## config.mk

```make
export PLATFORM = asap7
export DESIGN_NAME = irigb_event_stamper
export DESIGN_NICKNAME = d
export VERILOG_FILES = /design/src/rtl/irigb_event_stamper.sv
export SDC_FILE = /design/constraint.sdc
export NUM_CORES = 2
export LEC_CHECK = 0
export BUFFER_PORTS_ARGS = -buffer_cell BUFx2_ASAP7_75t_R
export CAP_MARGIN = 25
export CORE_UTILIZATION = 30
export CORNER = TC
export CTS_CLUSTER_SIZE = 10
export DETAILED_ROUTE_END_ITERATION = 10
export PLACE_DENSITY = 0.47
export SETUP_SLACK_MARGIN = 10.0
export SLEW_MARGIN = 15
export SYNTH_ARGS = -nofsm -noshare
export SYNTH_HDL_FRONTEND = slang
export SYNTH_SLANG_ARGS = --single-unit
```

## constraint.sdc

```tcl
# times in ps, capacitances in fF
create_clock -name sclk -period 620 [get_ports sclk]
set_clock_uncertainty 5 [all_clocks]
set_input_delay 93 -clock sclk [delete_from_list [all_inputs] [get_ports sclk]]
set_output_delay 93 -clock sclk [all_outputs]
set_load 10 [all_outputs]
```

## src/rtl/irigb_event_stamper.sv

```systemverilog
`timescale 1ns/1ps
// ---------------------------------------------------------------------------
// irigb_event_stamper
//
// Keeps a local {seconds, nanoseconds} clock that is disciplined by the
// recovered IRIG-B time word and the recovered PPS line. Rising edges on an
// asynchronous event input are timestamped against this clock, corrected for
// the synchroniser delay, and queued in a first-word-fall-through FIFO.
//
// Ports
//   sclk         system clock
//   rst          synchronous reset, active high
//   time_in      recovered time {sec[63:32], ns[31:0]}
//   pps_in       recovered PPS (asynchronous)
//   evt_in       external event line (asynchronous)
//   stamp_data   head stamp {sec, ns}, registered
//   stamp_valid  queue not empty
//   stamp_ready  consumer accepts the head stamp
//   stamp_ovf    sticky flag: an event was dropped on a full queue
//   ovf_clr      clears stamp_ovf (a same-cycle drop wins)
//   cur_time     local time {sec, ns}
//   time_locked  local time is valid
// ---------------------------------------------------------------------------
module irigb_event_stamper #(
    parameter int CLK_PERIOD_NS = 20,
    parameter int SYNC_STAGES   = 2,
    parameter int FIFO_AW       = 4,
    parameter int HOLDOVER_S    = 3
) (
    input  logic        sclk,
    input  logic        rst,
    input  logic [63:0] time_in,
    input  logic        pps_in,
    input  logic        evt_in,
    output logic [63:0] stamp_data,
    output logic        stamp_valid,
    input  logic        stamp_ready,
    output logic        stamp_ovf,
    input  logic        ovf_clr,
    output logic [63:0] cur_time,
    output logic        time_locked
);

    localparam logic [31:0] NS_PER_S = 32'd1_000_000_000;
    localparam logic [31:0] NS_HALF  = 32'd500_000_000;
    localparam logic [31:0] NS_INC   = 32'(CLK_PERIOD_NS);
    // Delay from the event pin to the detection cycle, backed out of each stamp
    localparam logic [31:0] NS_COMP  = 32'(SYNC_STAGES * CLK_PERIOD_NS);
    localparam int          DEPTH    = 2 ** FIFO_AW;
    localparam logic [FIFO_AW:0] FIFO_FULL = (FIFO_AW + 1)'(DEPTH);
    localparam int          HW       = (HOLDOVER_S < 1) ? 1 : $clog2(HOLDOVER_S + 1);
    localparam logic [HW-1:0] HOLD_MAX = HW'(HOLDOVER_S);

    // Registered state
    logic [63:0]            time_q, time_d;
    logic [31:0]            sec_q, sec_d;
    logic [31:0]            ns_q, ns_d;
    logic                   locked_q, locked_d;
    logic [HW-1:0]          hold_q, hold_d;
    logic [SYNC_STAGES-1:0] pps_sync_q, pps_sync_d;
    logic                   pps_prev_q, pps_prev_d;
    logic [SYNC_STAGES-1:0] evt_sync_q, evt_sync_d;
    logic                   evt_prev_q, evt_prev_d;
    logic [FIFO_AW-1:0]     wr_ptr_q, wr_ptr_d;
    logic [FIFO_AW-1:0]     rd_ptr_q, rd_ptr_d;
    logic [FIFO_AW:0]       count_q, count_d;
    logic                   valid_q, valid_d;
    logic [63:0]            head_q, head_d;
    logic                   ovf_q, ovf_d;
    logic [63:0]            mem_q [DEPTH];

    // Combinational helpers
    logic        load_s;
    logic        pps_rise_s;
    logic        evt_rise_s;
    logic [31:0] ns_inc_s;
    logic [63:0] stamp_s;
    logic        full_s;
    logic        pop_s;
    logic        push_req_s;
    logic        push_s;
    logic        drop_s;

    // Synchronisers, edge detectors and the load comparison
    always_comb begin
        time_d     = time_in;
        pps_sync_d = {pps_sync_q[SYNC_STAGES-2:0], pps_in};
        evt_sync_d = {evt_sync_q[SYNC_STAGES-2:0], evt_in};
        pps_prev_d = pps_sync_q[SYNC_STAGES-1];
        evt_prev_d = evt_sync_q[SYNC_STAGES-1];
        pps_rise_s = pps_sync_q[SYNC_STAGES-1] & ~pps_prev_q;
        evt_rise_s = evt_sync_q[SYNC_STAGES-1] & ~evt_prev_q;
        load_s     = (time_in != time_q);
        ns_inc_s   = ns_q + NS_INC;
    end

    // Local time counter: load beats PPS beats free-running increment
    always_comb begin
        sec_d    = sec_q;
        ns_d     = ns_q;
        locked_d = locked_q;
        hold_d   = hold_q;
        if (load_s) begin
            sec_d    = time_in[63:32];
            ns_d     = time_in[31:0];
            locked_d = 1'b1;
            hold_d   = {HW{1'b0}};
        end else if (pps_rise_s) begin
            // PPS near the end of a second means our second is about to turn
            if (ns_q >= NS_HALF) begin
                sec_d = sec_q + 32'd1;
            end else begin
                sec_d = sec_q;
            end
            ns_d = 32'd0;
        end else if (ns_inc_s >= NS_PER_S) begin
            ns_d  = ns_inc_s - NS_PER_S;
            sec_d = sec_q + 32'd1;
            // Unassisted rollovers count toward losing lock; count saturates
            if (hold_q != HOLD_MAX) begin
                hold_d = hold_q + HW'(1);
            end else begin
                hold_d = hold_q;
            end
            if (hold_d == HOLD_MAX) begin
                locked_d = 1'b0;
            end else begin
                locked_d = locked_q;
            end
        end else begin
            ns_d = ns_inc_s;
        end
    end

    // Event stamp, corrected for synchroniser latency with a borrow across seconds
    always_comb begin
        if (ns_q >= NS_COMP) begin
            stamp_s = {sec_q, ns_q - NS_COMP};
        end else begin
            stamp_s = {sec_q - 32'd1, ns_q + NS_PER_S - NS_COMP};
        end
    end

    // Queue control: push/pop decisions, pointers, occupancy and overflow flag
    always_comb begin
        full_s     = (count_q == FIFO_FULL);
        pop_s      = valid_q & stamp_ready;
        push_req_s = evt_rise_s & locked_q;
        push_s     = push_req_s & (~full_s | pop_s);
        drop_s     = push_req_s & full_s & ~pop_s;

        if (push_s) begin
            wr_ptr_d = wr_ptr_q + FIFO_AW'(1);
        end else begin
            wr_ptr_d = wr_ptr_q;
        end
        if (pop_s) begin
            rd_ptr_d = rd_ptr_q + FIFO_AW'(1);
        end else begin
            rd_ptr_d = rd_ptr_q;
        end

        case ({push_s, pop_s})
            2'b10:   count_d = count_q + (FIFO_AW + 1)'(1);
            2'b01:   count_d = count_q - (FIFO_AW + 1)'(1);
            default: count_d = count_q;
        endcase
        valid_d = (count_d != (FIFO_AW + 1)'(0));

        if (drop_s) begin
            ovf_d = 1'b1;
        end else if (ovf_clr) begin
            ovf_d = 1'b0;
        end else begin
            ovf_d = ovf_q;
        end
    end

    // Registered head: bypass the incoming stamp when it lands in the head slot
    always_comb begin
        if (count_d == (FIFO_AW + 1)'(0)) begin
            head_d = 64'd0;
        end else if (push_s && (rd_ptr_d == wr_ptr_q)) begin
            head_d = stamp_s;
        end else begin
            head_d = mem_q[rd_ptr_d];
        end
    end

    // Stamp storage; contents need no reset because the pointers define validity
    always_ff @(posedge sclk) begin
        if (push_s) begin
            mem_q[wr_ptr_q] <= stamp_s;
        end
    end

    // State registers with synchronous reset
    always_ff @(posedge sclk) begin
        if (rst) begin
            time_q     <= 64'd0;
            sec_q      <= 32'd0;
            ns_q       <= 32'd0;
            locked_q   <= 1'b0;
            hold_q     <= {HW{1'b0}};
            pps_sync_q <= {SYNC_STAGES{1'b0}};
            pps_prev_q <= 1'b0;
            evt_sync_q <= {SYNC_STAGES{1'b0}};
            evt_prev_q <= 1'b0;
            wr_ptr_q   <= {FIFO_AW{1'b0}};
            rd_ptr_q   <= {FIFO_AW{1'b0}};
            count_q    <= {(FIFO_AW + 1){1'b0}};
            valid_q    <= 1'b0;
            head_q     <= 64'd0;
            ovf_q      <= 1'b0;
        end else begin
            time_q     <= time_d;
            sec_q      <= sec_d;
            ns_q       <= ns_d;
            locked_q   <= locked_d;
            hold_q     <= hold_d;
            pps_sync_q <= pps_sync_d;
            pps_prev_q <= pps_prev_d;
            evt_sync_q <= evt_sync_d;
            evt_prev_q <= evt_prev_d;
            wr_ptr_q   <= wr_ptr_d;
            rd_ptr_q   <= rd_ptr_d;
            count_q    <= count_d;
            valid_q    <= valid_d;
            head_q     <= head_d;
            ovf_q      <= ovf_d;
        end
    end

    assign stamp_data  = head_q;
    assign stamp_valid = valid_q;
    assign stamp_ovf   = ovf_q;
    assign cur_time    = {sec_q, ns_q};
    assign time_locked = locked_q;

endmodule

```

== After elaboration in Yosys (flattened, before gate mapping) ==
Memories as Yosys holds them, arrays and structs flattened. A register that Yosys moved wholly into a read port is not among the register bits.
Index checks and enable logic that the tools add are counted.

* Add/sub/neg operators: 12
* $lt $le $gt $ge: 3
* Eq/ne operators: 8
* Mux-type cells: 22
* Bitwise gates (word level): 13
* Reductions and logical operators: 11

{| class="wikitable"
|+ Operators with widths
! kind !! number
|-
| 2-to-1 mux 32 bit || 7
|-
| 2-to-1 mux 64 bit || 1
|-
| != test 64 bit || 1
|-
| subtractor 32 x 6 -> 32 bit, second input constant || 2
|-
| adder 32 x 1 -> 32 bit, second input constant || 1
|-
| adder 32 x 30 -> 32 bit, second input constant || 1
|-
| adder 32 x 5 -> 32 bit, second input constant || 1
|-
| >= comparator 32 x 29 -> 1 bit, second input constant || 1
|-
| >= comparator 32 x 30 -> 1 bit, second input constant || 1
|-
| >= comparator 32 x 6 -> 1 bit, second input constant || 1
|-
| subtractor 32 x 1 -> 32 bit, second input constant || 1
|-
| subtractor 32 x 30 -> 32 bit, second input constant || 1
|-
| one-hot mux 5 bit (2 select lines) || 1
|-
| adder 4 x 1 -> 4 bit, second input constant || 2
|-
| 2-to-1 mux 1 bit || 8
|-
| 2-to-1 mux 2 bit || 4
|-
| bitwise AND 1 bit || 7
|-
| nonzero test 2 bit || 3
|-
| adder 5 x 1 -> 5 bit, second input constant || 1
|-
| == test 5 bit, second input constant || 1
|-
| zero test 5 bit || 1
|-
| NOT 1 bit || 5
|-
| nonzero test 5 bit || 1
|-
| subtractor 5 x 1 -> 5 bit, second input constant || 1
|-
| 11 further kinds || 15
|}

* Register bits: 152
* RAM bits: 1,024
* Output and inout port bits: 131
* Word-level logic and storage cells: 84
* Memories kept: 1

{| class="wikitable"
|+ Memory list
! name !! depth !! width !! rd ports !! clocked after memory_dff !! write ports !! line !! source
|-
| mem_q || 16 || 64 || 1 || 1 || 1 || 70 || <nowiki>logic [63:0] mem_q [DEPTH];</nowiki>
|}

== Longest topological paths before layout ==
* Word-level depth: 10
* Mapped depth: 15

== Least setup slack after synthesis ==
Ideal clock, no wire load.

* Path kind: reg2reg
* From: register valid_q, in the netlist stamp_valid
* To: register head_q[0], in the netlist stamp_data[0] (read register of mem_q)
* Arrival: 471.5 ps
* Data required time: 594.8 ps
* Setup slack: 123.3 ps
* Stages on the path, launching flop included: 16
* Path buffers: 2
* Path through: DFFHQNx1 INVx1 AND2x2 AND2x2 FAx1 INVx1 FAx1 INVx1 AND3x1 AO21x1 XOR2x2 OA211x2 AOI21x1 BUFx2 BUFx2 OA211x2

* Cells in the longest elaborated chain, start to end: 7
* Elaborated cells on any way between the ends: 9
* Classes of those cells: 2 x eq/ne; 2 x mux; 3 x bitwise; 2 x reduce/logical

{| class="wikitable"
|+ Ends and longest elaborated chain
! what !! line !! source
|-
| start: declaration || 67 || <nowiki>logic valid_q, valid_d;</nowiki>
|-
| start signal: assignment || 228 || <nowiki>valid_q <= valid_d;</nowiki>
|-
| bitwise AND 1 bit * || 147 || <nowiki>pop_s = valid_q & stamp_ready;</nowiki>
|-
| OR 1 bit || 149 || <nowiki>push_s = push_req_s & (~full_s | pop_s);</nowiki>
|-
| bitwise AND 1 bit || 149 ||
|-
| == test 2 x 1 -> 1 bit or == test 2 bit (tied branches) || 163 || <nowiki>case ({push_s, pop_s})</nowiki>
|-
| one-hot mux 5 bit (2 select lines) || 163 ||
|-
| zero test 5 bit || 181 || <nowiki>if (count_d == (FIFO_AW + 1)'(0)) begin</nowiki>
|-
| OR reduction 2 bit (no line) || - ||
|-
| end: declaration || 68 || <nowiki>logic [63:0] head_q, head_d;</nowiki>
|}

Every way passes the cells marked *; elsewhere a longest branch is shown, timed or not.
A chain may end at the register's enable or synchronous reset.

== Worst setup path after layout ==
* From: register valid_q, in the netlist stamp_valid
* To: register head_q[50], in the netlist stamp_data[50] (read register of mem_q)

The elaborated chain is that of the path after synthesis.

==> results.toml <==
[run_status]
status = "complete, no violations"

[floorplan]
die_h_um = 55.6
die_area_um2 = 3090
die_x_um = 55.6
pin_count = 201
initial_core_util_pct = 30.1
num_rows = 198
core_area_um2 = 2860

[synth]
yosysMostFrequentCell = "DFFHQNx1"
synth_seq_cells = 1240
synth_warnings = 1
synth-async-reset-ratio_pct = 0
syn_nets = 6892
yosys-top-cells-area = "DFFHQNx1 (42%), AO21x1 (10%), OA211x2 (7.5%)"
yosys.area.top_type_share_pct = 42.0
netlist_instances = 6820
yosys.area.top_type = "DFFHQNx1"
synth_area_um2 = 861
synth_cell_types = 39
ys_top_cells_by_count = "DFFHQNx1 (1,240), AO21x1 (1,019), BUFx2 (611)"
syn_avg_cell_area_um2 = 0.126
synthFlopType = "DFFHQNx1"
ys_seq_area_share_pct = 42.0

[cells_and_area]
n_antenna_cell = 0
fill_cells = 13000
layout.nets = 6938
seqCellArea_um2 = 362
postLayoutCellArea_um2 = 945
area_delta_synth_final_pct = 9.74
drive_gt1_share_pct = 31.6
multi_input_area_um2 = 432

[timing]
finalCritPeriodShare_pct = 91.4
rsz0062_at_grt = "false"
finalHoldViolations = 0
slew_headroom_pct = 22.2
setup_violations = 0
worst_pin_slew_ps = 249
tns_ps = 0
max_freq_mhz = 1760
hold_ws_ps = 17.4
drv_slew = 0
fin_crit_ps = 567

[power_and_ir_drop]
p_int_uw = 5620
power.share.switching_pct = 25.5
switchingPower_uw = 1920
p_leak_uw = 0.958
seq_power_share_pct = 34.9
cellPowerDensity_nw_per_um2 = 7980
p_comb_share_pct = 20.1
peakVddDrop_v = 0.00320
clock_power_share_pct = 44.9

[clocking]
clockRootBuffer = "BUFx16f"
cts_buffers = 149
clk_latency_ps = 123
cts.sinks = 1240
post_cts_resized = 0
htreeDepth = 4
clk_path_buf_depth = 4
cts.reportedPaths.clkPinSlew_ps = 11
tritoncts = "done"

[setup_path]
critPathMaxStageDelay_ps = 100
cp.buffers_inverters = 3
path_cells = "INVx1 > AND3x1 > BUFx3 > OR2x2 > BUFx10 > OA211x2 > OR3x1 > OA211x2 > OR3x1 > OA211x2"
cp_slowest_cell = "OA211x2"
required_ps = 722
crit_top_cell = "OA211x2"
path_class = "flip-flop to flip-flop"
ff2ff_setup_slack_ps = 53
critPathLaunchType = "flip-flop"
crit_fanout = 88
cp-end-kind = "flip-flop"
crit_arrival_ps = 668
crit_family = "compound AO/OA/AOI/OAI gates"

[drt]
via_count = 61600
wl_um = 25300
drc = 0
firstDrtPassIters = 4
ant_nets = 0
viasPerCell = 8.24
drt-initial-drc-count = 1246
wl_per_cell_um = 3.38

[grt]
grt_pass1_wl_um = 35600
grt_pass1_vias = 53900
grt_overflow = 0
grt_max_degree = 120
grt_usage_pct = 9.48

[placement]
place_congestion = 0.559
dp_hpwl_um = 14900
place_area_um2 = 869
io_buffers = 200

[min_path]
holdCritPathClass = "input port to flip-flop"

[run]
maxCapViolations = 0
[area by class of cell]
class	instances	area share, %
inverter	506	2.35
sequential	1240	38.3
multi-input combinational	4456	45.7
timing repair buffer	513	4.89
clock buffer	152	6.83
tap	596	1.84
clock inverter	5	0.120
[flip-flops by register name (all words and copies together), names as in the netlist]
name / cells
time_locked: 1
sec_q: 32
rd_ptr_q: 4
evt_prev_q: 1
wr_ptr_q: 4
pps_prev_q: 1
hold_q: 2
time_q: 64
stamp_ovf: 1
mem_q: 1024
count_q: 5
evt_sync_q: 2
ns_q: 32
pps_sync_q: 2
stamp_data: 64
stamp_valid: 1
[placed cells by master, fill, tap and decap left out, types with 80 or more instances in the layout]
cell type | netlist | layout
AND2x2 | 497 | 497
AND3x1 | 104 | 104
AO21x1 | 1019 | 1019
BUFx2 | 611 | 332
BUFx24 | 0 | 136
BUFx3 | 2 | 103
DFFHQNx1 | 1240 | 1240
INVx1 | 506 | 505
NAND2x1 | 593 | 593
NOR2x1 | 578 | 578
OA211x2 | 554 | 554
OA21x2 | 257 | 257
OAI21x1 | 80 | 80
OR3x1 | 341 | 341
XNOR2x2 | 83 | 83
[repair_timing]
item,in CTS,in global routing
hold endpoints to repair,100,0
setup endpoints to repair,0,0
setup buffers,0,0
hold buffers,132,0
[per-layer routing]
metal	wire length, um	part of all wire, %	track usage, %	vias to the layer above
M5	440	1.7	1.34	2
M6	22	0.087	0	0
M1	-	-	-	22800
M2	11000	44	23.6	35400
M3	12000	47	19.1	2948
M4	1800	7.1	1.97	341
M7	0	0	0	-
[power groups by stage]
stage	clock, uW	combinational (uW)	sequential [uW]
2_1_floorplan	0	1280	2670
4_1_cts	3410	1520	2640
3_3_place_gp	0	1500	2700
3_5_place_dp	0	1510	2700
6_report	3390	1520	2630
5_1_grt	3500	1590	2640
[metrics by stage]
| step | util [%] | cells | power (uW) | setup WS [ps] |
|---|---|---|---|---|
| CTS | 33.0 | 7468 | 7570 | 74.5 |
| detailed placement | 30.4 | 7179 | 4200 | 78.5 |
| finish | 33.0 | 7468 | 7540 | 53.4 |
| global route | 33.0 | 7468 | 7730 | 52.4 |
| floorplan | - | 6820 | 3940 | 123 |
| global placement | 30.4 | 7177 | 4200 | 72.9 |
[worst min-delay path, stage by stage]
cell	delay, ps
BUFx2	15
BUFx2	24
AND2x2	23
[cell families after synthesis]
kind of cell / synth area share (%)
simple gates: 23.3
compound gates: 23.9
flops: 42.0
buf+inv: 7.85
xor+xnor: 2.86
fa+ha+maj: 0.0474
[worst paths after layout]
kind	depth (start not counted)	start	end
worst max-delay path	10	stamp_valid$_SDFF_PP0_	stamp_data[50]$_SDFF_PP0_
worst min-delay path	3	time_in[30]	time_q[30]$_SDFF_PP0_
worst max register to register	10	stamp_valid$_SDFF_PP0_	stamp_data[50]$_SDFF_PP0_
worst min register to register	1	pps_sync_q[0]$_SDFF_PP0_	pps_sync_q[1]$_SDFF_PP0_
No activity file was read; power rests on OpenSTA's default activity.
